`config.mk`:
```
export PLATFORM = asap7
export DESIGN_NAME = paren_traceback
export DESIGN_NICKNAME = d
export VERILOG_FILES = /design/src/rtl/paren_traceback_pkg.sv /design/src/rtl/paren_stack.sv /design/src/rtl/paren_traceback.sv
export SDC_FILE = /design/constraint.sdc
export NUM_CORES = 1
export LEC_CHECK = 0
export BUFFER_PORTS_ARGS = -buffer_cell BUFx2_ASAP7_75t_R
export CORE_ASPECT_RATIO = 0.75
export CORE_MARGIN = 2
export CORE_UTILIZATION = 35
export CORNER = BC
export DETAILED_ROUTE_END_ITERATION = 10
export PLACE_DENSITY = 0.54
export SYNTH_ARGS = -nofsm -noshare
export SYNTH_HDL_FRONTEND = slang
export SYNTH_HIERARCHICAL = 1
export SYNTH_MINIMUM_KEEP_SIZE = 0
export SYNTH_SLANG_ARGS = --single-unit
export TNS_END_PERCENT = 20
```
`constraint.sdc`:
```
# times in ps, capacitances in fF
create_clock -name clk1 -period 1290 [get_ports clk1]
set_input_delay 129 -clock clk1 [delete_from_list [all_inputs] [get_ports clk1]]
set_output_delay 129 -clock clk1 [all_outputs]
set_load 1 [all_outputs]
```
`src/rtl/paren_traceback_pkg.sv`:
```
// Shared constants for the parenthesization traceback: token types, work-item kinds and
// FSM state encoding.
package paren_traceback_pkg;

    localparam int unsigned IDX_W_DEFAULT = 8;

    localparam logic [1:0] TOK_MAT   = 2'd0;
    localparam logic [1:0] TOK_OPEN  = 2'd1;
    localparam logic [1:0] TOK_CLOSE = 2'd2;

    localparam logic KIND_RANGE = 1'b0;
    localparam logic KIND_CLOSE = 1'b1;

    typedef enum logic [2:0] {
        StIdle,
        StPop,
        StWait,
        StEmit,
        StPush,
        StDone,
        StErr
    } state_e;

endpackage

```
`src/rtl/paren_stack.sv`:
```
// Synchronous LIFO work stack with a combinational top-of-stack view and a bulk clear.
module paren_stack #(
    parameter int unsigned WIDTH = 17,
    parameter int unsigned DEPTH = 64
) (
    input  logic             clk1,
    input  logic             rst,
    input  logic             clr,
    input  logic             push,
    input  logic             pop,
    input  logic [WIDTH-1:0] push_data,
    output logic [WIDTH-1:0] top,
    output logic             full,
    output logic             empty
);
    localparam int unsigned SP_W = $clog2(DEPTH + 1);
    localparam int unsigned AW   = (DEPTH > 1) ? $clog2(DEPTH) : 1;

    logic [WIDTH-1:0] mem [DEPTH];
    logic [SP_W-1:0]  sp;
    logic [AW-1:0]    wr_addr, rd_addr;

    assign wr_addr = AW'(sp);
    assign rd_addr = AW'(sp - SP_W'(1));
    assign full    = sp == SP_W'(DEPTH);
    assign empty   = sp == '0;
    assign top     = empty ? '0 : mem[rd_addr];

    always_ff @(posedge clk1) begin
        if (push && !full) mem[wr_addr] <= push_data;
    end

    always_ff @(posedge clk1 or negedge rst) begin
        if (!rst)                sp <= '0;
        else if (clr)            sp <= '0;
        else if (push && !full)  sp <= sp + SP_W'(1);
        else if (pop && !empty)  sp <= sp - SP_W'(1);
    end

endmodule

```
`src/rtl/paren_traceback.sv`:
```
// Walks the split table from s[1][n] and streams OPEN / MAT idx / CLOSE tokens (valid/ready).
// Defining PAREN_MULT_COUNT_EN adds mult_cnt and cnt_mismatch outputs.
module paren_traceback
    import paren_traceback_pkg::*;
#(
    parameter int unsigned MAX_N       = 32,
    parameter int unsigned IDX_W       = IDX_W_DEFAULT,
    parameter int unsigned STACK_DEPTH = 2 * MAX_N
) (
    input  logic             clk1,
    input  logic             rst,
    input  logic             start,
    input  logic [IDX_W-1:0] n,
    output logic             k_rd_en,
    output logic [IDX_W-1:0] k_i,
    output logic [IDX_W-1:0] k_j,
    input  logic [IDX_W-1:0] k_data,
    output logic             tok_valid,
    input  logic             tok_ready,
    output logic [1:0]       tok_type,
    output logic [IDX_W-1:0] tok_idx,
`ifdef PAREN_MULT_COUNT_EN
    output logic [IDX_W-1:0] mult_cnt,
    output logic             cnt_mismatch,
`endif
    output logic             busy,
    output logic             done,
    output logic             err
);
    localparam int unsigned ITEM_W = 1 + 2 * IDX_W;

    state_e           state;
    logic [IDX_W-1:0] cur_i, cur_j, cur_k;
    logic [1:0]       push_cnt;
    logic             stk_clr, stk_push, stk_pop, stk_full, stk_empty;
    logic [ITEM_W-1:0] push_item, top_item;
    logic             top_kind;
    logic [IDX_W-1:0] top_i, top_j;
    logic             n_ok, k_ok;

    assign {top_kind, top_i, top_j} = top_item;
    assign n_ok    = (n != '0) && (32'(n) <= MAX_N);
    assign k_ok    = (k_data >= cur_i) && (k_data < cur_j);
    assign stk_clr = state == StErr;

    paren_stack #(
        .WIDTH (ITEM_W),
        .DEPTH (STACK_DEPTH)
    ) u_stack (
        .clk1      (clk1),
        .rst       (rst),
        .clr       (stk_clr),
        .push      (stk_push),
        .pop       (stk_pop),
        .push_data (push_item),
        .top       (top_item),
        .full      (stk_full),
        .empty     (stk_empty)
    );

    // Split-table read is issued from POP directly so k_data lands during WAIT.
    always_comb begin
        stk_push  = 1'b0;
        stk_pop   = 1'b0;
        push_item = '0;
        k_rd_en   = 1'b0;
        k_i       = '0;
        k_j       = '0;
        unique case (state)
            StIdle: begin
                if (start && n_ok) begin
                    stk_push  = 1'b1;
                    push_item = {KIND_RANGE, IDX_W'(1), n};
                end
            end
            StPop: begin
                if (!stk_empty) begin
                    stk_pop = 1'b1;
                    if (top_kind == KIND_RANGE && top_i < top_j) begin
                        k_rd_en = 1'b1;
                        k_i     = top_i;
                        k_j     = top_j;
                    end
                end
            end
            StPush: begin
                stk_push = !stk_full;
                unique case (push_cnt)
                    2'd0:    push_item = {KIND_CLOSE, cur_i, cur_j};
                    2'd1:    push_item = {KIND_RANGE, cur_k + IDX_W'(1), cur_j};
                    default: push_item = {KIND_RANGE, cur_i, cur_k};
                endcase
            end
            default: ;
        endcase
    end

    always_ff @(posedge clk1 or negedge rst) begin
        if (!rst) begin
            state     <= StIdle;
            cur_i     <= '0;
            cur_j     <= '0;
            cur_k     <= '0;
            push_cnt  <= '0;
            tok_valid <= 1'b0;
            tok_type  <= TOK_MAT;
            tok_idx   <= '0;
            busy      <= 1'b0;
            done      <= 1'b0;
            err       <= 1'b0;
        end else begin
            unique case (state)
                StIdle: begin
                    if (start && n_ok) begin
                        err   <= 1'b0;
                        busy  <= 1'b1;
                        state <= StPop;
                    end else if (start) begin
                        err   <= 1'b1;
                        done  <= 1'b1;
                        state <= StErr;
                    end
                end
                StPop: begin
                    if (stk_empty) begin
                        busy  <= 1'b0;
                        done  <= 1'b1;
                        state <= StDone;
                    end else if (top_kind == KIND_CLOSE) begin
                        tok_valid <= 1'b1;
                        tok_type  <= TOK_CLOSE;
                        tok_idx   <= '0;
                        state     <= StEmit;
                    end else if (top_i == top_j) begin
                        tok_valid <= 1'b1;
                        tok_type  <= TOK_MAT;
                        tok_idx   <= top_i;
                        state     <= StEmit;
                    end else if (top_i < top_j) begin
                        cur_i <= top_i;
                        cur_j <= top_j;
                        state <= StWait;
                    end else begin
                        err   <= 1'b1;
                        busy  <= 1'b0;
                        done  <= 1'b1;
                        state <= StErr;
                    end
                end
                StWait: begin
                    if (k_ok) begin
                        cur_k     <= k_data;
                        tok_valid <= 1'b1;
                        tok_type  <= TOK_OPEN;
                        tok_idx   <= '0;
                        state     <= StEmit;
                    end else begin
                        err   <= 1'b1;
                        busy  <= 1'b0;
                        done  <= 1'b1;
                        state <= StErr;
                    end
                end
                StEmit: begin
                    if (tok_ready) begin
                        tok_valid <= 1'b0;
                        tok_type  <= TOK_MAT;
                        tok_idx   <= '0;
                        push_cnt  <= '0;
                        state     <= (tok_type == TOK_OPEN) ? StPush : StPop;
                    end
                end
                StPush: begin
                    if (stk_full) begin
                        err   <= 1'b1;
                        busy  <= 1'b0;
                        done  <= 1'b1;
                        state <= StErr;
                    end else if (push_cnt == 2'd2) begin
                        push_cnt <= '0;
                        state    <= StPop;
                    end else begin
                        push_cnt <= push_cnt + 2'd1;
                    end
                end
                StDone, StErr: begin
                    done  <= 1'b0;
                    state <= StIdle;
                end
                default: state <= StIdle;
            endcase
        end
    end

`ifdef PAREN_MULT_COUNT_EN
    logic [IDX_W-1:0] n_q;

    always_ff @(posedge clk1 or negedge rst) begin
        if (!rst) begin
            mult_cnt     <= '0;
            n_q          <= '0;
            cnt_mismatch <= 1'b0;
        end else begin
            if (state == StIdle && start) begin
                mult_cnt <= '0;
                n_q      <= n;
            end else if (tok_valid && tok_ready && tok_type == TOK_CLOSE) begin
                mult_cnt <= mult_cnt + IDX_W'(1);
            end
            // Lines up with done on the POP->DONE exit only.
            cnt_mismatch <= (state == StPop) && stk_empty && !err &&
                            (mult_cnt != n_q - IDX_W'(1));
        end
    end
`endif

endmodule

```
==> flow_summary.yaml, run 1 <==
outcome:
  outcome: "complete, no violations"
worst_setup_path:
  r2r_cells: 15
  critPathArrivalTime_ps: 888
  critPathLaunchType: "register"
  path_class: "reg2out"
  worstSetupEndpointType: "primary output"
  crit_required_ps: 1161
  critPathMaxFanout: 111
clocking:
  ctsRootBufferMaster: "BUFx16f"
  postCtsHoldBufs: 0
  clk_latency_ps: 83
  cts.path.max_buffers: 3
  postCtsSetupBuffers: 0
  tritoncts: "done"
  cts_resized: 0
  path_clk_slew_ps: 19
  cts_sinks: 1138
  h-tree-depth: 2
  numCtsBuffers: 55
placement:
  place_congestion: 0.5849
  io_buffers: 50
  placedInstanceArea_um2: 768.4
  dp.cells: 6193
  dpl.hpwl_mm: 12.76
sta:
  rsz0062_at_grt: "false"
  fin_skew_ps: 14.49
  min_period_ps: 1017
  hold_viol: 0
  min_period_over_period_pct: 78.85
  tns_ps: 0
  maxSlewHeadroom_pct: 11.44
  worstMarginPinSlew_ps: 283.4
  max_freq_mhz: 983.2
  setup-violations-final: 0
  slew_viol_final: 0
global_routing:
  grt_max_degree: 125
  grt_pass1_vias: 44431
  grt.total_usage_pct: 9.105
  overflow: 0
  grt_pass1_wl_mm: 29.84
route:
  drc: 0
  vias: 54188
  drt-m2-wl_mm: 9.759
  dr.pass1.iters: 4
  wl_m4_mm: 2.377
  finalWirelength_mm: 21.17
  wire_per_inst_um: 3.360
  routed_via_density: 8.601
  wl_m3_mm: 8.741
  dr.first_iter.drc_count: 1180
  antenna_left: 0
power_and_ir_drop:
  power.total_mw: 7.247
  p_clk_share_pct: 16.4
  leakagePower_nw: 496.0
  swShare_pct: 37.33
  seq_power_share_pct: 37.5
  combPwrFrac_pct: 46.1
  p_int_mw: 4.541
  p_per_area_nw_per_um2: 9048
  p_switching_mw: 2.705
  vdd_drop_max_mv: 3.594
logic_synthesis:
  ys_seq_area_share_pct: 42.56
  synth_warnings: 33
  ys_types: 47
  ys.flop_type: "DFFHQNx1"
  yosysTopAreaCell: "DFFHQNx1"
  synth.cells.most_frequent: "1337 x AO21x1, 1088 x DFFHQNx1, 1068 x NOR2x1"
  synth_most_common_cell: "AO21x1"
  yosys_register_bits: 1138
  syn_area_um2: 789.9
  netlist.area_leader.share_pct: 40.16
  synth.avg_cell_area_um2: 0.1275
  synth_area_leaders: "DFFHQNx1 40%, AO21x1 15%, NOR2x1 12%, BUFx2 4.9%, NAND2x1 4.2%"
  netlist_instances: 6196
  async_flop_share_pct: 4.394
finish:
  finalNonFillerCells: 6300
  drive_above_1_share_pct: 16.01
  design_area_um2: 800.9
  final_nets: 5818
  fillerInstances: 10182
  areaGrowthSynthToFinish_pct: 1.388
  n_antenna_cell: 0
floorplan:
  initial_core_util_pct: 35.38
  placementRows: 151
  die_h_um: 45.14
  core_area_um2: 2232
  fp.dieArea_um2: 2657
  ios: 51
  die_w_um: 58.86
min_path:
  hold_depth: 1
  hp-class: "reg2reg"
flow_run:
  cap_violations: 0
## layout by cell type (no fill, tap or decap), types with 4 or more instances in the layout
master and count:
OR2x2 60, AOI221x1 18, OAI21x1 35, BUFx16f 8, INVx1 298, AOI211x1 109
BUFx4f 8, BUFx12 12, AOI21x1 7, AND4x1 136, BUFx3 63, AO32x2 14
DFFHQNx1 1088, AO221x1 22, DFFASRHQNx1 50, BUFx24 54, OA21x2 134, TIEHIx1 50
NAND2x1 375, INVx3 7, NOR2x1 1067, OR3x1 81, AO32x1 26, AND2x4 12
XNOR2x2 16, OR4x1 4, INVx4 4, BUFx2 58, OA211x2 259, OAI22x1 18
AND3x1 174, BUFx6f 9, AO21x1 1336, AND2x2 190
## final cells by class
class,instances,area (um^2),share of cell area [%]
Clock buffer,88,29.71,3.710
Clock inverter,16,1.823,0.2276
Inverter,301,13.25,1.655
Multi-Input combinational cell,4127,393.0,49.07
Sequential cell,1138,336.2,41.98
Tap cell,455,13.27,1.657
Tie cell,50,2.187,0.2731
Timing Repair Buffer,125,11.43,1.427
## critical path, stage by stage (launching register included)
cell         delay [ps]
DFFASRHQNx1          90
BUFx6f               50
INVx3                76
AND2x2               65
BUFx3                49
AOI211x1             19
AO21x1               21
AND4x1               30
AO32x1               32
XNOR2x2              29
OA211x2              27
AO21x1               21
NAND2x1              11
AND4x1              101
AND2x2               34
BUFx2                15
## sequential cells by signal (all words and copies together), names as in the netlist, 3 cells and up
| register | cells |
|---|---|
| u_stack/mem | 1088 |
| tok_idx | 8 |
| cur_k | 8 |
| u_stack/sp | 7 |
| cur_j | 8 |
| state | 3 |
| cur_i | 8 |
## power groups by stage
| stage | Clock (mW) | Sequential [mW] | Combinational [mW] |
|---|---|---|---|
| after floorplan | 0 | 2.71 | 2.87 |
| after global placement | 0 | 2.77 | 3.29 |
| after detailed placement | 0 | 2.77 | 3.29 |
| after CTS | 1.20 | 2.72 | 3.30 |
| after global routing | 1.23 | 2.75 | 3.47 |
| final | 1.19 | 2.72 | 3.34 |
## path summary, 6_finish.rpt
check                                    from          to  slack [ps]
worst max-delay path            u_stack/sp[0]      k_i[5]         273
worst max register to register  u_stack/sp[0]    cur_i[2]         462
worst min register to register           done        done          40
worst min-delay path                     done        done          40
min in group asynchronous                 rst    cur_k[2]          76
max in group asynchronous                 rst  tok_idx[7]        1157
## cell families (layout without fill, tap and decap cells)
| kind of cell | after synthesis | count (layout) | share of synthesized area, % |
|---|---|---|---|
| xor+xnor | 20 | 20 | 0.4079 |
| compound gates | 1991 | 1991 | 25.45 |
| simple gates | 2113 | 2113 | 23.83 |
| other cells | 2 | 50 | 0.01107 |
| buf+inv | 929 | 530 | 7.697 |
| fa+ha+maj | 3 | 3 | 0.04984 |
| flops | 1138 | 1138 | 42.56 |
## stage by stage
step           worst slack [ps]  hold slack, ps  util [%]
6_report                  272.9           40.17     35.88
5_1_grt                   242.2           41.04     35.88
3_3_place_gp              409.1           38.99     34.42
4_1_cts                   307.0           39.93     35.83
3_5_place_dp              406.3           39.01     34.42
2_1_floorplan             762.8           37.09         -
## metal layers
layer | up-vias | GRT usage, % | share of wire (%)
M5 | 6 | 0.8884 | 1.3
M3 | 3197 | 15.75 | 41
M2 | 30796 | 24.85 | 46
M6 | 0 | 0 | 0.076
M4 | 226 | 3.227 | 11
M1 | 19963 | - | -
M7 | - | 0 | 0
No activity file was read; power rests on OpenSTA's default activity.
==> inputs of run 2 (changes only) <==
Settings changed: ABC_AREA set to 1.
Clock period 1290 ps to 1060 ps, I/O delays scaled along.
==> flow_summary.yaml, run 2 <==
outcome:
  outcome: "complete, no violations"
floorplan:
  die_h_um: 46.65
  core_area_um2: 2408
  placementRows: 157
  ios: 51
  die_w_um: 60.87
  fp.dieArea_um2: 2840
  initial_core_util_pct: 35.25
finish:
  design_area_um2: 872.0
  multiInputGateArea_um2: 451.7
  final_nets: 6389
  largest_reg_flops: 1088
  post-route-util_pct: 36.21
  drive_above_1_share_pct: 17.60
  layout_common_cells: "1270 x NOR2x1, 1088 x DFFHQNx1, 883 x NAND2x1"
  n_antenna_cell: 0
  final_common_cell: "NOR2x1"
  fillerInstances: 10994
  top_register: "u_stack/mem"
  regArea_um2: 336.2
  areaGrowthSynthToFinish_pct: 2.724
logic_synthesis:
  ys_types: 40
  yosys.area_share.adder_pct: 0.03091
  synth.cells.most_frequent: "1273 x NOR2x1, 1088 x DFFHQNx1, 885 x NAND2x1"
  syn_area_um2: 848.9
  synth_warnings: 33
  synth_area_leaders: "DFFHQNx1 37%, NOR2x1 13%, NAND2x1 9.1%, OA21x2 8.8%, AOI21x1 5.2%"
  synth-compound-area-share_pct: 24.23
  netlist.area_leader.share_pct: 37.37
  synth_comb_area_leader: "simple AND/OR/NAND/NOR gates"
  synth_most_common_cell: "NOR2x1"
  netlist_instances: 6618
  ys.flop_type: "DFFHQNx1"
  yosysTopAreaCell: "DFFHQNx1"
  synth_xor_area_share_pct: 0.4723
  yosys_register_bits: 1138
  ys_seq_area_share_pct: 39.60
  async_flop_share_pct: 4.394
  synth_simple_gate_area_share_pct: 28.43
  synth.avg_cell_area_um2: 0.1283
sta:
  slew_viol_final: 0
  fin_skew_ps: 11.57
  timing.hold.ws_ps: 39.87
  min_period_over_period_pct: 85.68
  max_freq_mhz: 1101
  setup-violations-final: 0
  min_period_ps: 908.3
  hold_viol: 0
  tns_ps: 0
  rsz0062_at_grt: "false"
  maxSlewHeadroom_pct: 7.362
  worstMarginPinSlew_ps: 296.4
worst_setup_path:
  r2r_end: "tok_type[0]"
  r2r_cells: 21
  crit_required_ps: 954
  ff2ff_setup_slack_ps: 305
  critPathArrivalTime_ps: 802
  critPathLaunchType: "register"
  worstSetupEndpointType: "primary output"
  r2r-start: "u_stack/sp[1]"
  path_class: "reg2out"
  critPathMaxFanout: 29
clocking:
  cts.path.max_buffers: 3
  ctsRootBufferMaster: "BUFx16f"
  h-tree-depth: 2
  path_clk_slew_ps: 15
  clk_latency_ps: 80
  numCtsBuffers: 55
  postCtsHoldBufs: 0
  postCtsSetupBuffers: 0
  cts_resized: 0
  cts_sinks: 1138
  tritoncts: "done"
route:
  dr.first_iter.drc_count: 901
  drt-m2-wl_mm: 10.30
  routed_via_density: 8.168
  wl_m3_mm: 9.485
  antenna_left: 0
  vias: 56251
  dr.pass1.iters: 4
  finalWirelength_mm: 21.96
  drc: 0
  wire_per_inst_um: 3.188
  wl_m4_mm: 1.882
power_and_ir_drop:
  p_per_area_nw_per_um2: 10690
  power.total_mw: 9.321
  vdd_drop_max_mv: 5.306
  leakagePower_nw: 553.1
min_path:
  hold_depth: 1
  hold_start: "tok_valid"
  hp-class: "reg2reg"
  hold_end: "tok_valid"
placement:
  place_congestion: 0.5744
  io_buffers: 50
  placedInstanceArea_um2: 841.0
  dpl.hpwl_mm: 13.64
global_routing:
  grt_max_degree: 76
  grt_pass1_wl_mm: 31.04
  grt_pass1_vias: 47014
  grt.total_usage_pct: 8.961
  overflow: 0
flow_run:
  cap_violations: 0
## run 2: cell count changes after synthesis, moves of 163 or more
cell / delta
OAI21x1: +163
NOR2x1: +205
NAND2x1: +510
OA21x2: +602
AO21x1: -933
AOI22x1: +168
NOR3x1: +215
OA211x2: -256
AND2x2: -166
INVx1: +189
AOI21x1: +373
## run 2: cells by family (layout without fill, tap and decap cells)
group,Yosys count,count (layout)
AO/OA/AOI/OAI,1912,1912
buffers and inverters,1018,766
adder cells (fa/ha/maj),2,2
other,2,50
XOR/XNOR,25,25
flip-flops,1138,1138
AND/OR/NAND/NOR,2521,2521
## run 2: worst max-delay path by stage
stage                        from      end  slack [ps]  depth (start not counted)
global placement    u_stack/sp[1]   k_j[0]         273                         19
global route        u_stack/sp[1]   k_j[0]         118                         19
detailed placement  u_stack/sp[1]   k_j[0]         269                         19
CTS                 u_stack/sp[1]   k_j[0]         166                         19
floorplan           u_stack/sp[0]  k_rd_en         568                         18
finish              u_stack/sp[1]   k_j[0]         152                         19
## run 2: routing by layer
metal	part of all wire, %	global-route usage [%]	vias up
M1	-	-	20731
M2	47	24.48	32730
M3	43	16.35	2598
M4	8.6	2.067	192
M5	1.3	0.8593	0
M6	0	0	0
M7	0	0	-
## run 2: stage by stage
stage          cells  worst slack (ps)
2_1_floorplan   6666             567.9
3_3_place_gp    6785             273.0
3_5_place_dp    6785             268.7
4_1_cts         6887             165.6
5_1_grt         6887             117.6
6_report        6887             151.7
## run 2: where the power goes
group	leakage [nW]	internal (mW)	switching [mW]
sequential	160	2.43	0.366
clock	31.0	0.841	0.596
combinational	362	1.88	3.21
total	553	5.15	4.17
## run 2: layout make-up
| type | count | share of cell area [%] |
|---|---|---|
| Clock buffer | 93 | 3.449 |
| Clock inverter | 9 | 0.1137 |
| Inverter | 496 | 2.506 |
| Multi-Input combinational cell | 4460 | 51.79 |
| Sequential cell | 1138 | 38.55 |
| Tap cell | 473 | 1.582 |
| Tie cell | 50 | 0.2508 |
| Timing Repair Buffer | 168 | 1.749 |
## run 2: critical path, cell delays in order (launching register included)
cell and delay (ps):
DFFASRHQNx1 107, INVx2 67, BUFx3 48, NOR2x2 83
BUFx6f 42, AOI22x1 24, AOI21x1 11, OAI21x1 17
AOI21x1 21, NAND2x1 17, AOI21x1 19, XOR2x2 29
NOR2x1 7, INVx1 10, NOR2x2 11, AOI21x1 22
AND2x4 28, NAND2x2 36, NOR2x1 19, BUFx2 19
==> inputs of run 3 (changes only) <==
--- a/config.mk
+++ b/config.mk
@@ -14,2 +14,3 @@
 export DETAILED_ROUTE_END_ITERATION = 10
+export HOLD_SLACK_MARGIN = 15.0
 export PLACE_DENSITY = 0.54
==> constraint.sdc (replaced) <==
# times in ps, capacitances in fF
create_clock -name clk1 -period 1060 [get_ports clk1]
set_input_delay 53 -clock clk1 [delete_from_list [all_inputs] [get_ports clk1]]
set_output_delay 53 -clock clk1 [all_outputs]
set_load 1 [all_outputs]
==> flow_summary.yaml, run 3 (synthesis results as in run 2) <==
route:
  dr.first_iter.drc_count: 921
  antenna_left: 0
  finalWirelength_mm: 21.75
  drc: 0
  wire_per_inst_um: 3.147
  vias: 56243
  dr.pass1.iters: 4
  routed_via_density: 8.137
worst_setup_path:
  worst_path_largest_cell_delay_ps: 122
  critPathLaunchType: "register"
  startpoint: "u_stack/sp[0]"
  worstSetupEndpointType: "primary output"
  worstPathCellList: "NAND2x2 -> NOR2x2 -> XOR2x2 -> INVx2 -> BUFx3 -> OAI21x1 -> AOI21x1 -> OAI21x1 -> AOI21x1 -> INVx1 -> NAND2x1 -> AOI21x1 -> OAI21x1 -> AOI21x1 -> AND2x4 -> NAND2x2 -> NOR2x1 -> BUFx2"
  ff2ff_setup_slack_ps: 290
  cpMostUsedCell: "AOI21x1"
  crit_required_ps: 1007
  r2r_cells: 15
  r2r_end: "tok_type[0]"
  critPathMaxFanout: 32
  path_class: "reg2out"
  crit_path_top_delay_cell: "DFFASRHQNx1"
  r2r-start: "u_stack/sp[0]"
  critPathArrivalTime_ps: 820
finish:
  finalNonFillerCells: 6912
  final_nets: 6414
  areaGrowthSynthToFinish_pct: 3.085
  multiInputGateArea_um2: 451.7
  regArea_um2: 336.2
  top_register: "u_stack/mem"
  n_antenna_cell: 0
  layout_common_cells: "1270 x NOR2x1, 1088 x DFFHQNx1, 883 x NAND2x1"
  largest_reg_flops: 1088
  drive_above_1_share_pct: 17.92
  final_common_cell: "NOR2x1"
  fillerInstances: 11105
sta:
  slew_viol_final: 53
  fin_skew_ps: 12.26
  tns_ps: 0
  min_period_ps: 872.8
  worstMarginPinSlew_ps: 400.5
  maxSlewHeadroom_pct: -25.16
  max_freq_mhz: 1146
  hold_viol: 0
  min_period_over_period_pct: 82.34
  setup-violations-final: 0
  rsz0062_at_grt: "false"
global_routing:
  grt.total_usage_pct: 8.911
  overflow: 0
  grt_pass1_wl_mm: 30.98
  grt_pass1_vias: 46841
  grt_max_degree: 78
clocking:
  path_clk_slew_ps: 20
  tritoncts: "done"
  ctsRootBufferMaster: "BUFx16f"
  clk_latency_ps: 82
  numCtsBuffers: 56
  cts_sinks: 1138
  cts.path.max_buffers: 3
  h-tree-depth: 2
  postCtsSetupBuffers: 0
power_and_ir_drop:
  swShare_pct: 44.56
  p_per_area_nw_per_um2: 10680
  leakagePower_nw: 555.8
  p_switching_mw: 4.163
  combPwrFrac_pct: 54.4
  p_clk_share_pct: 15.7
  seq_power_share_pct: 29.9
  p_int_mw: 5.179
  vdd_drop_max_mv: 6.508
placement:
  place_congestion: 0.5904
  dpl.hpwl_mm: 13.66
  dp.cells: 6773
  io_buffers: 50
outcome:
  outcome: "finished, violations left"
  violations: "max-slew violations"
flow_run:
  cap_violations: 0
floorplan:
  initial_core_util_pct: 35.25
  ios: 51
  die_h_um: 46.65
  placementRows: 157
  core_area_um2: 2408
  fp.dieArea_um2: 2840
  die_w_um: 60.87
min_path:
  hp-class: "in2async"
## run 3: cell type report
class,instances,share of cell area (%)
multi-input cells,4460,51.61
clock inverters,12,0.1400
clock buffers,91,3.502
flip-flops and latches,1138,38.42
inverters,496,2.497
repair buffers,192,2.001
tie cells,50,0.2499
well taps,473,1.576
## run 3: timing repair
| item | 4_1_cts | 5_1_grt |
|---|---|---|
| endpoints found under the hold margin | 65 | 0 |
| gates resized for setup | 0 | 0 |
| hold buffers | 33 | 0 |
| setup endpoints to repair | 0 | 0 |
## run 3: worst max-delay path by stage
stage,endpoint,slack [ps],cells after the start
after floorplan,k_rd_en,621,18
after global placement,k_j[0],292,18
after detailed placement,k_j[0],286,18
after CTS,k_j[0],184,18
after global routing,k_j[0],161,18
final,k_j[0],187,18
## run 3: per-layer routing
layer | wire (um) | GRT usage [%] | vias up
M1 | - | - | 20781
M2 | 10310 | 24.59 | 32631
M3 | 9363 | 16.17 | 2650
M4 | 1814 | 1.966 | 181
M5 | 261 | 0.7842 | 0
M6 | 0 | 0 | 0
M7 | 0 | 0 | -
## run 3: metrics by stage
stage | hold WS (ps) | util [%] | instance area, um^2 | worst slack (ps) | power, mW
3_3_place_gp | 40.11 | 34.88 | 839.9 | 291.8 | 7.883
3_5_place_dp | 40.04 | 34.88 | 839.9 | 286.0 | 7.878
2_1_floorplan | 36.10 | - | 851.0 | 620.9 | 7.024
5_1_grt | 24.78 | 36.34 | 875.1 | 160.6 | 9.629
6_report | 30.38 | 36.34 | 875.1 | 187.2 | 9.342
4_1_cts | 15.35 | 36.30 | 874.1 | 183.5 | 9.320
## run 3: power groups by stage
stage                     combinational (mW)  clock, mW  sequential, mW
after floorplan                         4.21          0            2.81
after global placement                  5.03          0            2.85
after detailed placement                5.03          0            2.85
after CTS                               5.04       1.48            2.79
after global routing                    5.29       1.53            2.81
final                                   5.08       1.47            2.79
## run 3: worst max-delay path, delay by kind of cell, from the launching register on
| family | cells | cell delay [ps] |
|---|---|---|
| buffers and inverters | 4 | 178 |
| AND/OR/NAND/NOR | 6 | 244 |
| XOR/XNOR | 1 | 33 |
| AO/OA/AOI/OAI | 7 | 117 |
| flip-flops | 1 | 122 |
